**src/rtl/soma_scan_ctrl.sv**
```systemverilog
// Per-timestep soma sweep controller: issues one update/clear beat per neuron,
// captures fire results one cycle later and queues fired addresses for a valid/ready consumer.
module soma_scan_ctrl #(
  parameter int NNW        = 12,
  parameter int FIFO_DEPTH = 8,
  parameter int FIFO_AW    = 3
) (
  input  logic           clk_soma,
  input  logic           rst,
  input  logic           tick_start,
  input  logic           clear_start,
  input  logic [NNW-1:0] neuron_num,
  output logic           config_soma_vld,
  output logic [NNW-1:0] config_soma_vm_addr,
  output logic           config_soma_clear,
  input  logic           soma_spk_out_fire,
  output logic           spk_vld,
  output logic [NNW-1:0] spk_addr,
  input  logic           spk_rdy,
  output logic           busy,
  output logic           done
);

  typedef enum logic [1:0] {IDLE, SCAN, DRAIN, DONE} state_t;

  localparam logic [FIFO_AW:0] CNT_FULL = (FIFO_AW+1)'(FIFO_DEPTH);
  localparam logic [FIFO_AW:0] ROOM_MAX = (FIFO_AW+1)'(FIFO_DEPTH - 2);

  state_t           r_state, w_state_n;
  logic             r_mode, w_mode_n;
  logic [NNW-1:0]   r_num, w_num_n;
  logic [NNW-1:0]   r_cnt, w_cnt_n;
  logic             r_vld_d1, r_clr_d1;
  logic [NNW-1:0]   r_addr_d1;
  logic [NNW-1:0]   r_mem [FIFO_DEPTH];
  logic [FIFO_AW-1:0] r_wp, r_rp;
  logic [FIFO_AW:0] r_count, w_count_n;
  logic             w_push, w_pop, w_room, w_issue, w_cur_mode;
  logic [NNW-1:0]   w_cur_cnt, w_cur_num;

  assign w_push    = r_vld_d1 & ~r_clr_d1 & soma_spk_out_fire;
  assign w_pop     = spk_vld & spk_rdy;
  assign w_count_n = r_count + {{FIFO_AW{1'b0}}, w_push} - {{FIFO_AW{1'b0}}, w_pop};
  // Beats are registered, so room is judged on the occupancy of the cycle the beat appears in.
  assign w_room    = (w_count_n <= ROOM_MAX);
  assign spk_vld   = (r_count != '0);
  assign spk_addr  = spk_vld ? r_mem[r_rp] : '0;

  always_comb begin
    w_state_n  = r_state;
    w_mode_n   = r_mode;
    w_num_n    = r_num;
    w_cnt_n    = r_cnt;
    w_issue    = 1'b0;
    w_cur_cnt  = r_cnt;
    w_cur_num  = r_num;
    w_cur_mode = r_mode;
    unique case (r_state)
      IDLE: if (clear_start || tick_start) begin
        w_mode_n   = clear_start;
        w_num_n    = neuron_num;
        w_cnt_n    = '0;
        w_cur_mode = clear_start;
        w_cur_num  = neuron_num;
        w_cur_cnt  = '0;
        w_state_n  = (neuron_num == '0) ? DONE : SCAN;
      end
      DRAIN: if (!config_soma_vld && !r_vld_d1 && !spk_vld) w_state_n = DONE;
      DONE:  w_state_n = IDLE;
      default: ;
    endcase
    if (w_state_n == SCAN && w_room) begin
      w_issue = 1'b1;
      w_cnt_n = w_cur_cnt + NNW'(1);
      if (w_cur_cnt == w_cur_num - NNW'(1)) w_state_n = DRAIN;
    end
  end

  always_ff @(posedge clk_soma or posedge rst) begin
    if (rst) begin
      r_state             <= IDLE;
      r_mode              <= 1'b0;
      r_num               <= '0;
      r_cnt               <= '0;
      config_soma_vld     <= 1'b0;
      config_soma_vm_addr <= '0;
      config_soma_clear   <= 1'b0;
      r_vld_d1            <= 1'b0;
      r_addr_d1           <= '0;
      r_clr_d1            <= 1'b0;
      busy                <= 1'b0;
      done                <= 1'b0;
    end else begin
      r_state             <= w_state_n;
      r_mode              <= w_mode_n;
      r_num               <= w_num_n;
      r_cnt               <= w_cnt_n;
      config_soma_vld     <= w_issue;
      config_soma_vm_addr <= w_issue ? w_cur_cnt : '0;
      config_soma_clear   <= w_issue & w_cur_mode;
      r_vld_d1            <= config_soma_vld;
      r_addr_d1           <= config_soma_vm_addr;
      r_clr_d1            <= config_soma_clear;
      busy                <= (w_state_n != IDLE);
      done                <= (w_state_n == DONE);
    end
  end

  always_ff @(posedge clk_soma or posedge rst) begin
    if (rst) begin
      r_wp    <= '0;
      r_rp    <= '0;
      r_count <= '0;
    end else begin
      if (w_push) r_wp <= r_wp + FIFO_AW'(1);
      if (w_pop)  r_rp <= r_rp + FIFO_AW'(1);
      r_count <= w_count_n;
    end
  end

  always_ff @(posedge clk_soma) begin
    if (w_push) r_mem[r_wp] <= r_addr_d1;
  end

  // The issue throttle guarantees a free slot for every capture.
  always @(posedge clk_soma) begin
    if (!rst && w_push) assert (r_count != CNT_FULL) else $error("fired-address FIFO push while full");
  end

endmodule

```
**config.mk**
```make
export PLATFORM = ihp-sg13g2
export DESIGN_NAME = soma_scan_ctrl
export DESIGN_NICKNAME = d
export VERILOG_FILES = /design/src/rtl/soma_scan_ctrl.sv
export SDC_FILE = /design/constraint.sdc
export NUM_CORES = 1
export LEC_CHECK = 0
export BUFFER_PORTS_ARGS = -buffer_cell sg13g2_buf_2
export CAP_MARGIN = 20
export CELL_PAD_IN_SITES_DETAIL_PLACEMENT = 2
export CELL_PAD_IN_SITES_GLOBAL_PLACEMENT = 2
export CORE_MARGIN = 25
export CORE_UTILIZATION = 25
export CTS_BUF_LIST = sg13g2_buf_4 sg13g2_buf_8
export CTS_CLUSTER_SIZE = 4
export DETAILED_ROUTE_END_ITERATION = 16
export PLACE_DENSITY_LB_ADDON = 0.1
export SETUP_SLACK_MARGIN = 0.3
export SYNTH_ARGS = -nofsm -noshare
export SYNTH_HDL_FRONTEND = slang
export SYNTH_SLANG_ARGS = --single-unit
```
**constraint.sdc**
```tcl
create_clock -name clk_soma -period 2 [get_ports clk_soma]
set_input_delay 0.2 -clock clk_soma [delete_from_list [all_inputs] [get_ports clk_soma]]
set_output_delay 0.2 -clock clk_soma [all_outputs]
set_load 0.05 [all_outputs]
```
==> flow_metrics.py, run 1 <==
metrics = {
    "clocking": {
        "clock-sinks": 163,
        "cts_tree": "built",
        "cts_buffer_depth": 3,
        "cts_root_buf": "buf_8",
        "h-tree-depth": 5,
        "cts_buffers": 49,
        "insertion_delay_ns": 0.30,
        "clk_pin_slew_worst_paths_ns": 0.03,
    },
    "logic_synthesis": {
        "synthDistinctLibCells": 31,
        "postSynthCellCount": 588,
        "synth.yosys.seq_area_share_pct": 58.6,
        "ys_warn_count": 1,
        "synth-seq-cells": 163,
        "syn_area_sq_um": 13600,
        "postSynthAreaPerCell_sq_um": 23.2,
    },
    "timing": {
        "fin_crit_sh_pct": 79.2,
        "period_needed_ns": 1.58,
        "drv_fanout": 1,
        "fmax_mhz": 632,
        "finalHoldViolations": 0,
        "rsz0062_at_grt": "no",
        "slew_headroom_pct": 83.7,
        "setup_viol_count_final": 0,
        "worst_pin_slew_ns": 0.409,
        "finalMaxSlewViolations": 0,
        "clock_skew_ns": 0.00710,
        "final.setup.tns_ns": 0,
    },
    "detailed_routing": {
        "ant_nets": 0,
        "wl_metal4_microns": 6,
        "vias_per_cell": 6.02,
        "wl_per_cell_microns": 36.2,
        "drt-total-wl_microns": 28700,
        "drt-pass1-iter-count": 4,
        "drc_errors": 0,
        "dr_total_vias": 4779,
        "drt_iter0_markers": 127,
        "wl_metal2_microns": 16200,
        "wl_metal3_microns": 12500,
    },
    "layout": {
        "finish.utilization_pct": 30.2,
        "n_fill_cell": 3610,
        "diodes": 0,
        "final_common_cell": "dfrbpq_1",
        "layout.nets": 811,
        "syn_to_final_growth_pct": 18.8,
        "drive_above_1_share_pct": 17.0,
        "layout_common_cells": "dfrbpq_1 (157), mux2_1 (113), tiehi (96)",
        "multi_input_area_sq_um": 5230,
        "register_area_sq_um": 8000,
    },
    "global_route": {
        "overflow": 0,
        "antenna_found_initial": 0,
        "first_global_vias": 5619,
        "grt_pass1_wl_microns": 43700,
        "grt_usage_pct": 4.81,
        "grt_max_degree": 17,
    },
    "floorplanning": {
        "core_area_sq_um": 53700,
        "io_pins": 47,
        "nWellTaps": 0,
        "start_util_pct": 25.4,
        "rows": 61,
        "die_w_microns": 283,
        "dieArea_sq_um": 80300,
        "die_y_microns": 283,
    },
    "setup_path": {
        "critical_path.most_common_cell": "buf_4",
        "crit_path_start_kind": "flop",
        "arrival_ns": 1.77,
        "worst_path_largest_cell_delay_ns": 0.22,
        "worst_path_max_delay_cell": "dfrbpq_2",
        "end_kind": "flop",
        "path_buf_inv": 2,
        "worstSetupPathType": "reg2reg",
        "critPathMaxFanout": 8,
        "path_cells": "nor4_2, nand4_1, a221oi_1, buf_4, and4_1, nand3_1, buf_4, o21ai_1, nand2b_1",
        "crit_family": "simple AND/OR/NAND/NOR gates",
        "critPathRequiredTime_ns": 2.19,
    },
    "outcome": {
        "violations": "max-fanout violations",
        "outcome": "finished, violations left",
    },
    "job": {
        "cap_violations": 0,
    },
    "worst_hold_path": {
        "hp-class": "in2reg",
    },
    "power_and_ir_drop": {
        "peakVddDrop_v": 0.0132,
        "p_per_area_nw_per_um2": 752,
        "p_leak_uw": 2.42,
    },
    "placed_design": {
        "portBuffers": 46,
        "place_congestion": 0.481,
        "dpl.hpwl_microns": 21300,
    },
}
==> registers in the layout (all words and copies together) (netlist names) <==
register	cells
busy	1
config_soma_clear	1
config_soma_vld	1
config_soma_vm_addr	12
done	1
r_addr_d1	12
r_clr_d1	1
r_cnt	12
r_count	4
r_mem	96
r_mode	1
r_num	12
r_rp	3
r_state	2
r_vld_d1	1
r_wp	3
==> cells by family (layout without fill, tap and decap cells) <==
family,Yosys count,in the layout,share of synthesized area (%)
AO/OA/AOI/OAI,42,42,3.13
XOR/XNOR,28,28,2.98
buffers and inverters,64,175,3.37
flip-flops,163,163,58.6
multiplexers,137,137,21.8
other,1,96,0.0533
AND/OR/NAND/NOR,153,153,10.1
==> through the flow <==
| stage | cell area, sq um | hold slack, ns | total power [uW] | setup slack (ns) | instances |
|---|---|---|---|---|---|
| floorplan | 14300 | 0.286 | 8490 | 0.329 | 683 |
| global placement | 14800 | 0.197 | 9350 | 0.228 | 731 |
| finish | 16200 | 0.0959 | 12200 | 0.417 | 794 |
| detailed placement | 14800 | 0.201 | 9420 | 0.173 | 731 |
| global route | 16200 | 0.0571 | 12800 | 0.295 | 794 |
| CTS | 16000 | 0.0673 | 12300 | 0.288 | 784 |
==> synth_stat cells, drive strengths merged <==
cell type / count / area (sq um)
nand3b: 1 / 12.7
nor2: 27 / 196
a221oi: 4 / 58.1
nor4: 9 / 109
nor3: 10 / 90.7
or2: 3 / 27.2
nor2b: 15 / 136
a22oi: 5 / 54.2
o21ai: 10 / 90.7
and3: 3 / 38.1
nand3: 10 / 90.7
a21oi: 19 / 172
tiehi: 1 / 7.26
a21o: 4 / 50.8
nand2: 28 / 203
or3: 2 / 25.4
and4: 4 / 58.1
mux2: 113 / 2050
inv: 12 / 65.3
xnor2: 16 / 232
nand2b: 15 / 136
mux4: 24 / 914
or4: 1 / 14.5
and2: 20 / 181
buf: 52 / 394
nand4: 5 / 54.4
xor2: 12 / 174
dfrbpq: 163 / 7990
==> layer usage <==
| layer | vias to the layer above | track usage (%) | part of all wire (%) |
|---|---|---|---|
| Metal2 | 2243 | 11.9 | 56 |
| Metal4 | 0 | 0 | 0.021 |
| Metal3 | 4 | 7.71 | 44 |
| Metal1 | 2532 | - | - |
| Metal5 | - | 0 | 0 |
==> timing repair <==
| item | CTS | global route |
|---|---|---|
| endpoints found under the setup margin | 31 | 55 |
| pin swaps | 1 | 4 |
| gates resized for setup | 14 | 13 |
| hold buffers | 0 | 0 |
| setup buffers | 1 | 10 |
| gates cloned | 0 | 0 |
==> final timing paths <==
kind / start / endpoint / slack [ns] / cells past startpoint
min: neuron_num[10] / r_num[10] / 0.1 / 2
max: r_count[0] / r_cnt[11] / 0.42 / 9
min reg2reg: config_soma_vm_addr[9] / r_addr_d1[9] / 0.21 / 0
max reg2reg: r_count[0] / r_cnt[11] / 0.42 / 9
max in group asynchronous: rst / r_num[5] / 1.24 / 4
min in group asynchronous: rst / r_clr_d1 / 0.27 / 2
==> worst reg2reg max path, stage delays in order (launching register included) <==
cell and delay [ns]:
dfrbpq_2 0.22, nor4_2 0.18, nand4_1 0.15, a221oi_1 0.20, buf_4 0.18, and4_1 0.18
nand3_1 0.10, buf_4 0.11, o21ai_1 0.09, nand2b_1 0.06
==> area by class of cell <==
cell class,instances,share of cell area [%]
sequential,163,49.4
multi-input combinational,360,32.3
clock buffer,49,7.14
timing repair buffer,111,6.39
tie,96,4.30
inverter,12,0.403
clock inverter,3,0.101
==> power by group <==
part           internal, uW  switching [uW]
Combinational          1620            1430
Clock                  1800            1000
Sequential             5740             584
No activity file was read; power rests on OpenSTA's default activity.
==> run 2, diff against run 1 <==
clock period = 1.6 ns   (was 2 ns; I/O delays follow)
==> flow_metrics.py, run 2 (synthesized netlist as in run 1, its figures left out) <==
metrics = {
    "timing": {
        "clock_skew_ns": 0.00753,
        "setup_viol_count_final": 0,
        "final.setup.tns_ns": 0,
        "period_needed_ns": 1.52,
        "rsz0062_at_grt": "yes",
        "slew_headroom_pct": 89.1,
        "fmax_mhz": 660,
        "drv_fanout": 1,
        "timing.hold.ws_ns": 0.0637,
        "finalHoldViolations": 0,
        "worst_pin_slew_ns": 0.273,
        "fin_crit_sh_pct": 94.7,
        "finalMaxSlewViolations": 0,
    },
    "global_route": {
        "grt_max_degree": 17,
        "grt_pass1_wl_microns": 43500,
        "overflow": 0,
        "first_global_vias": 5708,
        "grt_usage_pct": 4.80,
        "antenna_found_initial": 0,
    },
    "setup_path": {
        "crit_start": "r_count[0]",
        "critPathMaxFanout": 5,
        "worstSetupPathType": "reg2reg",
        "crit_path_end": "config_soma_vm_addr[0]",
        "arrival_ns": 1.70,
        "worstReg2RegStart": "r_count[0]",
        "reg2reg_depth": 10,
        "reg2reg_to": "config_soma_vm_addr[0]",
        "critPathRequiredTime_ns": 1.78,
        "crit_path_start_kind": "flop",
        "end_kind": "flop",
        "r2r_slack_ns": 0.08,
    },
    "detailed_routing": {
        "drt-pass1-iter-count": 4,
        "vias_per_cell": 5.83,
        "drt_iter0_markers": 125,
        "dr_total_vias": 4851,
        "drc_errors": 0,
        "ant_nets": 0,
        "wl_per_cell_microns": 35.0,
        "drt-total-wl_microns": 29100,
    },
    "layout": {
        "multi_input_area_sq_um": 5330,
        "finalInstanceArea_sq_um": 17400,
        "layout_common_cells": "dfrbpq_1 (156), mux2_1 (113), tiehi (96)",
        "top_register": "r_mem",
        "drive_above_1_share_pct": 23.7,
        "largest_reg_flops": 96,
        "n_fill_cell": 3557,
        "finish.utilization_pct": 32.5,
        "register_area_sq_um": 8000,
        "final_common_cell": "dfrbpq_1",
        "syn_to_final_growth_pct": 27.9,
        "diodes": 0,
        "layout.nets": 849,
    },
    "clocking": {
        "clk_pin_slew_worst_paths_ns": 0.03,
        "clock-sinks": 163,
        "cts_buffer_depth": 3,
        "insertion_delay_ns": 0.30,
        "h-tree-depth": 5,
        "cts_buffers": 49,
        "ctsHoldBuffers": 0,
        "cts_tree": "built",
        "cts_root_buf": "buf_8",
    },
    "power_and_ir_drop": {
        "p_leak_uw": 2.37,
        "peakVddDrop_v": 0.00939,
        "p_per_area_nw_per_um2": 947,
    },
    "floorplanning": {
        "io_pins": 47,
        "rows": 61,
        "die_y_microns": 283,
        "die_w_microns": 283,
        "core_area_sq_um": 53700,
        "nWellTaps": 0,
        "dieArea_sq_um": 80300,
        "start_util_pct": 25.4,
    },
    "placed_design": {
        "postPlaceCellArea_sq_um": 15100,
        "place_congestion": 0.486,
        "dpl.hpwl_microns": 21600,
        "portBuffers": 46,
    },
    "outcome": {
        "violations": "max-fanout violations",
        "outcome": "finished, violations left",
    },
    "job": {
        "cap_violations": 0,
    },
    "worst_hold_path": {
        "hp-class": "in2reg",
    },
}
[run 2: cell count changes in the layout (fill, tap and decap cells not counted), sizes merged]
cell and change:
buf +38
[run 2: worst max-delay path: stages (launching register included)]
cell and delay (ns):
dfrbpq_2 0.20, nor4_2 0.16, nand4_1 0.14, a221oi_1 0.20, buf_2 0.14, buf_1 0.08
nand2_2 0.08, buf_1 0.10, nor2_2 0.10, buf_8 0.11, and2_1 0.09
[run 2: worst min path at each step]
stage | startpoint | to | slack [ns] | cells past startpoint
6_report | neuron_num[10] | r_num[10] | 0.06 | 2
3_5_place_dp | config_soma_vm_addr[6] | r_addr_d1[6] | 0.20 | 0
3_3_place_gp | config_soma_clear | r_clr_d1 | 0.20 | 0
2_1_floorplan | r_cnt[11] | config_soma_vm_addr[11] | 0.29 | 1
4_1_cts | neuron_num[3] | r_num[3] | 0.03 | 2
5_1_grt | neuron_num[9] | r_num[9] | 0.02 | 2
[run 2: per-layer routing]
metal / wire [microns] / track usage [%]
Metal2: 16100 / 11.8
Metal4: 80 / 0
Metal5: 0 / 0
Metal3: 12900 / 7.84
[run 2: report_power, final]
group / internal (uW) / switching [uW] / total (uW)
combinational: 3030 / 2120 / 5150
sequential: 7180 / 690 / 7870
clock: 2250 / 1230 / 3480
[run 2: area by class of cell]
class	instances	share of cell area, %
flip-flops and latches	163	45.9
multi-input cells	360	30.6
repair buffers	149	12.3
clock buffers	49	6.63
tie cells	96	4.00
inverters	12	0.521
clock inverters	3	0.0937
[run 2: per-stage QoR]
| step | total power, uW | cells | worst slack (ns) |
|---|---|---|---|
| CTS | 16300 | 816 | 0.0792 |
| finish | 16500 | 832 | 0.0847 |
| global placement | 11800 | 747 | -0.00102 |
| global route | 17300 | 832 | -0.0413 |
| floorplan | 10700 | 683 | 0.138 |
| detailed placement | 11900 | 747 | -0.0533 |
[run 2: repair_timing]
| item | in CTS | in global routing |
|---|---|---|
| endpoints found under the setup margin | 120 | 110 |
| setup buffers | 17 | 16 |
| pin swaps | 19 | 17 |
| resized for setup | 88 | 40 |
==> run 3, diff against run 2 <==
CORE_ASPECT_RATIO = 1.2   (was default)
==> flow_metrics.py, run 3 (synthesized netlist as in run 1, its figures left out) <==
metrics = {
    "layout": {
        "finalInstanceArea_sq_um": 17600,
        "final_common_cell": "dfrbpq_1",
        "layout_common_cells": "dfrbpq_1 (157), mux2_1 (113), tiehi (96)",
        "drive_above_1_share_pct": 24.9,
        "diodes": 0,
        "syn_to_final_growth_pct": 29.4,
        "layout.nets": 860,
        "largest_reg_flops": 96,
        "top_register": "r_mem",
    },
    "timing": {
        "worst_pin_slew_ns": 0.254,
        "setup_viol_count_final": 0,
        "slew_headroom_pct": 89.9,
        "drv_fanout": 1,
        "finalHoldViolations": 0,
        "period_needed_ns": 1.54,
        "fmax_mhz": 651,
        "clock_skew_ns": 0.00706,
        "finalMaxSlewViolations": 0,
        "rsz0062_at_grt": "yes",
        "fin_crit_sh_pct": 96.0,
        "final.setup.tns_ns": 0,
    },
    "clocking": {
        "clk_pin_slew_worst_paths_ns": 0.03,
        "cts_root_buf": "buf_8",
        "insertion_delay_ns": 0.31,
        "cts_buffer_depth": 3,
        "clock-sinks": 163,
        "h-tree-depth": 5,
        "cts_buffers": 49,
        "cts_tree": "built",
    },
    "placed_design": {
        "dpl.hpwl_microns": 21800,
        "place_congestion": 0.485,
        "portBuffers": 46,
        "postPlaceCellArea_sq_um": 15100,
    },
    "floorplanning": {
        "rows": 67,
        "die_y_microns": 306,
        "nWellTaps": 0,
        "start_util_pct": 25.3,
        "io_pins": 47,
        "die_w_microns": 263,
        "core_area_sq_um": 53900,
        "dieArea_sq_um": 80400,
    },
    "detailed_routing": {
        "ant_nets": 0,
        "drt-total-wl_microns": 29000,
        "drt-pass1-iter-count": 4,
        "vias_per_cell": 5.80,
        "dr_total_vias": 4886,
        "drt_iter0_markers": 176,
        "wl_per_cell_microns": 34.4,
        "drc_errors": 0,
    },
    "setup_path": {
        "arrival_ns": 1.72,
        "r2r_slack_ns": 0.06,
        "worst_path_largest_cell_delay_ns": 0.21,
        "critPathRequiredTime_ns": 1.78,
        "critPathMaxFanout": 3,
        "worstSetupPathType": "reg2reg",
        "end_kind": "flop",
        "worstReg2RegStart": "r_count[3]",
        "critical_path.most_common_cell": "nand3_1",
        "crit_path_start_kind": "flop",
        "path_cells": "nor4_2, nand4_1, a221oi_1, buf_2, and4_1, nand3_1, buf_1, nand3_1, o21ai_1",
        "reg2reg_to": "r_cnt[10]",
        "worst_path_max_delay_cell": "a221oi_1",
        "reg2reg_depth": 9,
    },
    "power_and_ir_drop": {
        "p_per_area_nw_per_um2": 934,
        "p_switching_uw": 4020,
        "internal-power_uw": 12400,
        "seqPwrFrac_pct": 47.6,
        "p_sw_share_pct": 24.4,
        "combPwrFrac_pct": 31.2,
        "clkPwrFrac_pct": 21.2,
        "peakVddDrop_v": 0.0108,
        "p_leak_uw": 2.38,
    },
    "global_route": {
        "grt_pass1_wl_microns": 44000,
        "first_global_vias": 5800,
        "grt_max_degree": 17,
        "grt_usage_pct": 4.91,
        "overflow": 0,
        "antenna_found_initial": 0,
    },
    "job": {
        "cap_violations": 0,
    },
    "worst_hold_path": {
        "min_to": "r_num[2]",
        "worstHoldStart": "neuron_num[2]",
        "hp-class": "in2reg",
        "holdPathStages": 2,
    },
    "outcome": {
        "violations": "max-fanout violations",
        "outcome": "finished, violations left",
    },
}
[run 3: cell count changes in the layout (fill, tap and decap cells not counted), moves of 3 or more]
cell,change
buf_2,+4
buf_8,+7
nand2_1,+4
nand2_2,-4
nor4_1,-3
nor4_2,+3
[run 3: per-layer routing]
metal / wire [microns] / up-vias / GRT usage [%] / share of wire, %
Metal1: - / 2625 / - / -
Metal2: 17200 / 2255 / 12.7 / 59
Metal3: 11800 / 6 / 7.49 / 41
Metal4: 45 / 0 / 0 / 0.15
Metal5: 0 / - / 0 / 0
[run 3: per-stage QoR]
step | power, uW | util, % | hold slack [ns] | worst slack [ns] | instances
floorplan | 10700 | - | 0.286 | 0.138 | 683
global placement | 11800 | 28.0 | 0.197 | -0.0330 | 759
detailed placement | 11900 | 28.0 | 0.199 | -0.0575 | 759
CTS | 15900 | 31.2 | 0.00815 | 0.0299 | 825
global route | 17300 | 32.7 | 0.00503 | -0.0769 | 843
finish | 16500 | 32.7 | 0.0492 | 0.0637 | 843
[run 3: repair_timing]
item	in CTS	in global routing
hold endpoints to repair	0	1
pin swaps	13	17
hold buffers	0	1
gates resized for setup	77	86
endpoints found under the setup margin	131	130
gates cloned	0	0
setup buffers	14	17
[run 3: final cells by class]
type	count	area, sq um
fillers	3539	36200
clock buffers	49	1160
flip-flops and latches	163	8000
tie cells	96	697
repair buffers	160	2290
inverters	12	105
clock inverters	3	16.3
multi-input cells	360	5370
[run 3: worst max-delay path: cells and delay by family (launching register included)]
family / cells / cell delay [ns]
buffers and inverters: 2 / 0.26
AO/OA/AOI/OAI: 2 / 0.26
AND/OR/NAND/NOR: 5 / 0.71
flip-flops: 1 / 0.18
[run 3: worst max-delay path by stage]
stage / from / to / slack [ns] / cells past startpoint
2_1_floorplan: r_count[0] / r_cnt[11] / 0.14 / 9
3_3_place_gp: soma_spk_out_fire / r_mem[5][0] / -0.03 / 9
3_5_place_dp: soma_spk_out_fire / r_mem[1][1] / -0.06 / 9
4_1_cts: r_count[3] / r_cnt[10] / 0.03 / 9
5_1_grt: r_count[2] / r_cnt[11] / -0.08 / 8
6_report: r_count[3] / r_cnt[10] / 0.06 / 9
[run 3: power by group through the flow]
stage,clock [uW],sequential [uW],combinational [uW]
after floorplan,0,7610,3060
after global placement,0,7870,3900
after detailed placement,0,7910,3950
after CTS,3560,7880,4440
after global routing,3770,7990,5520
final,3490,7840,5140
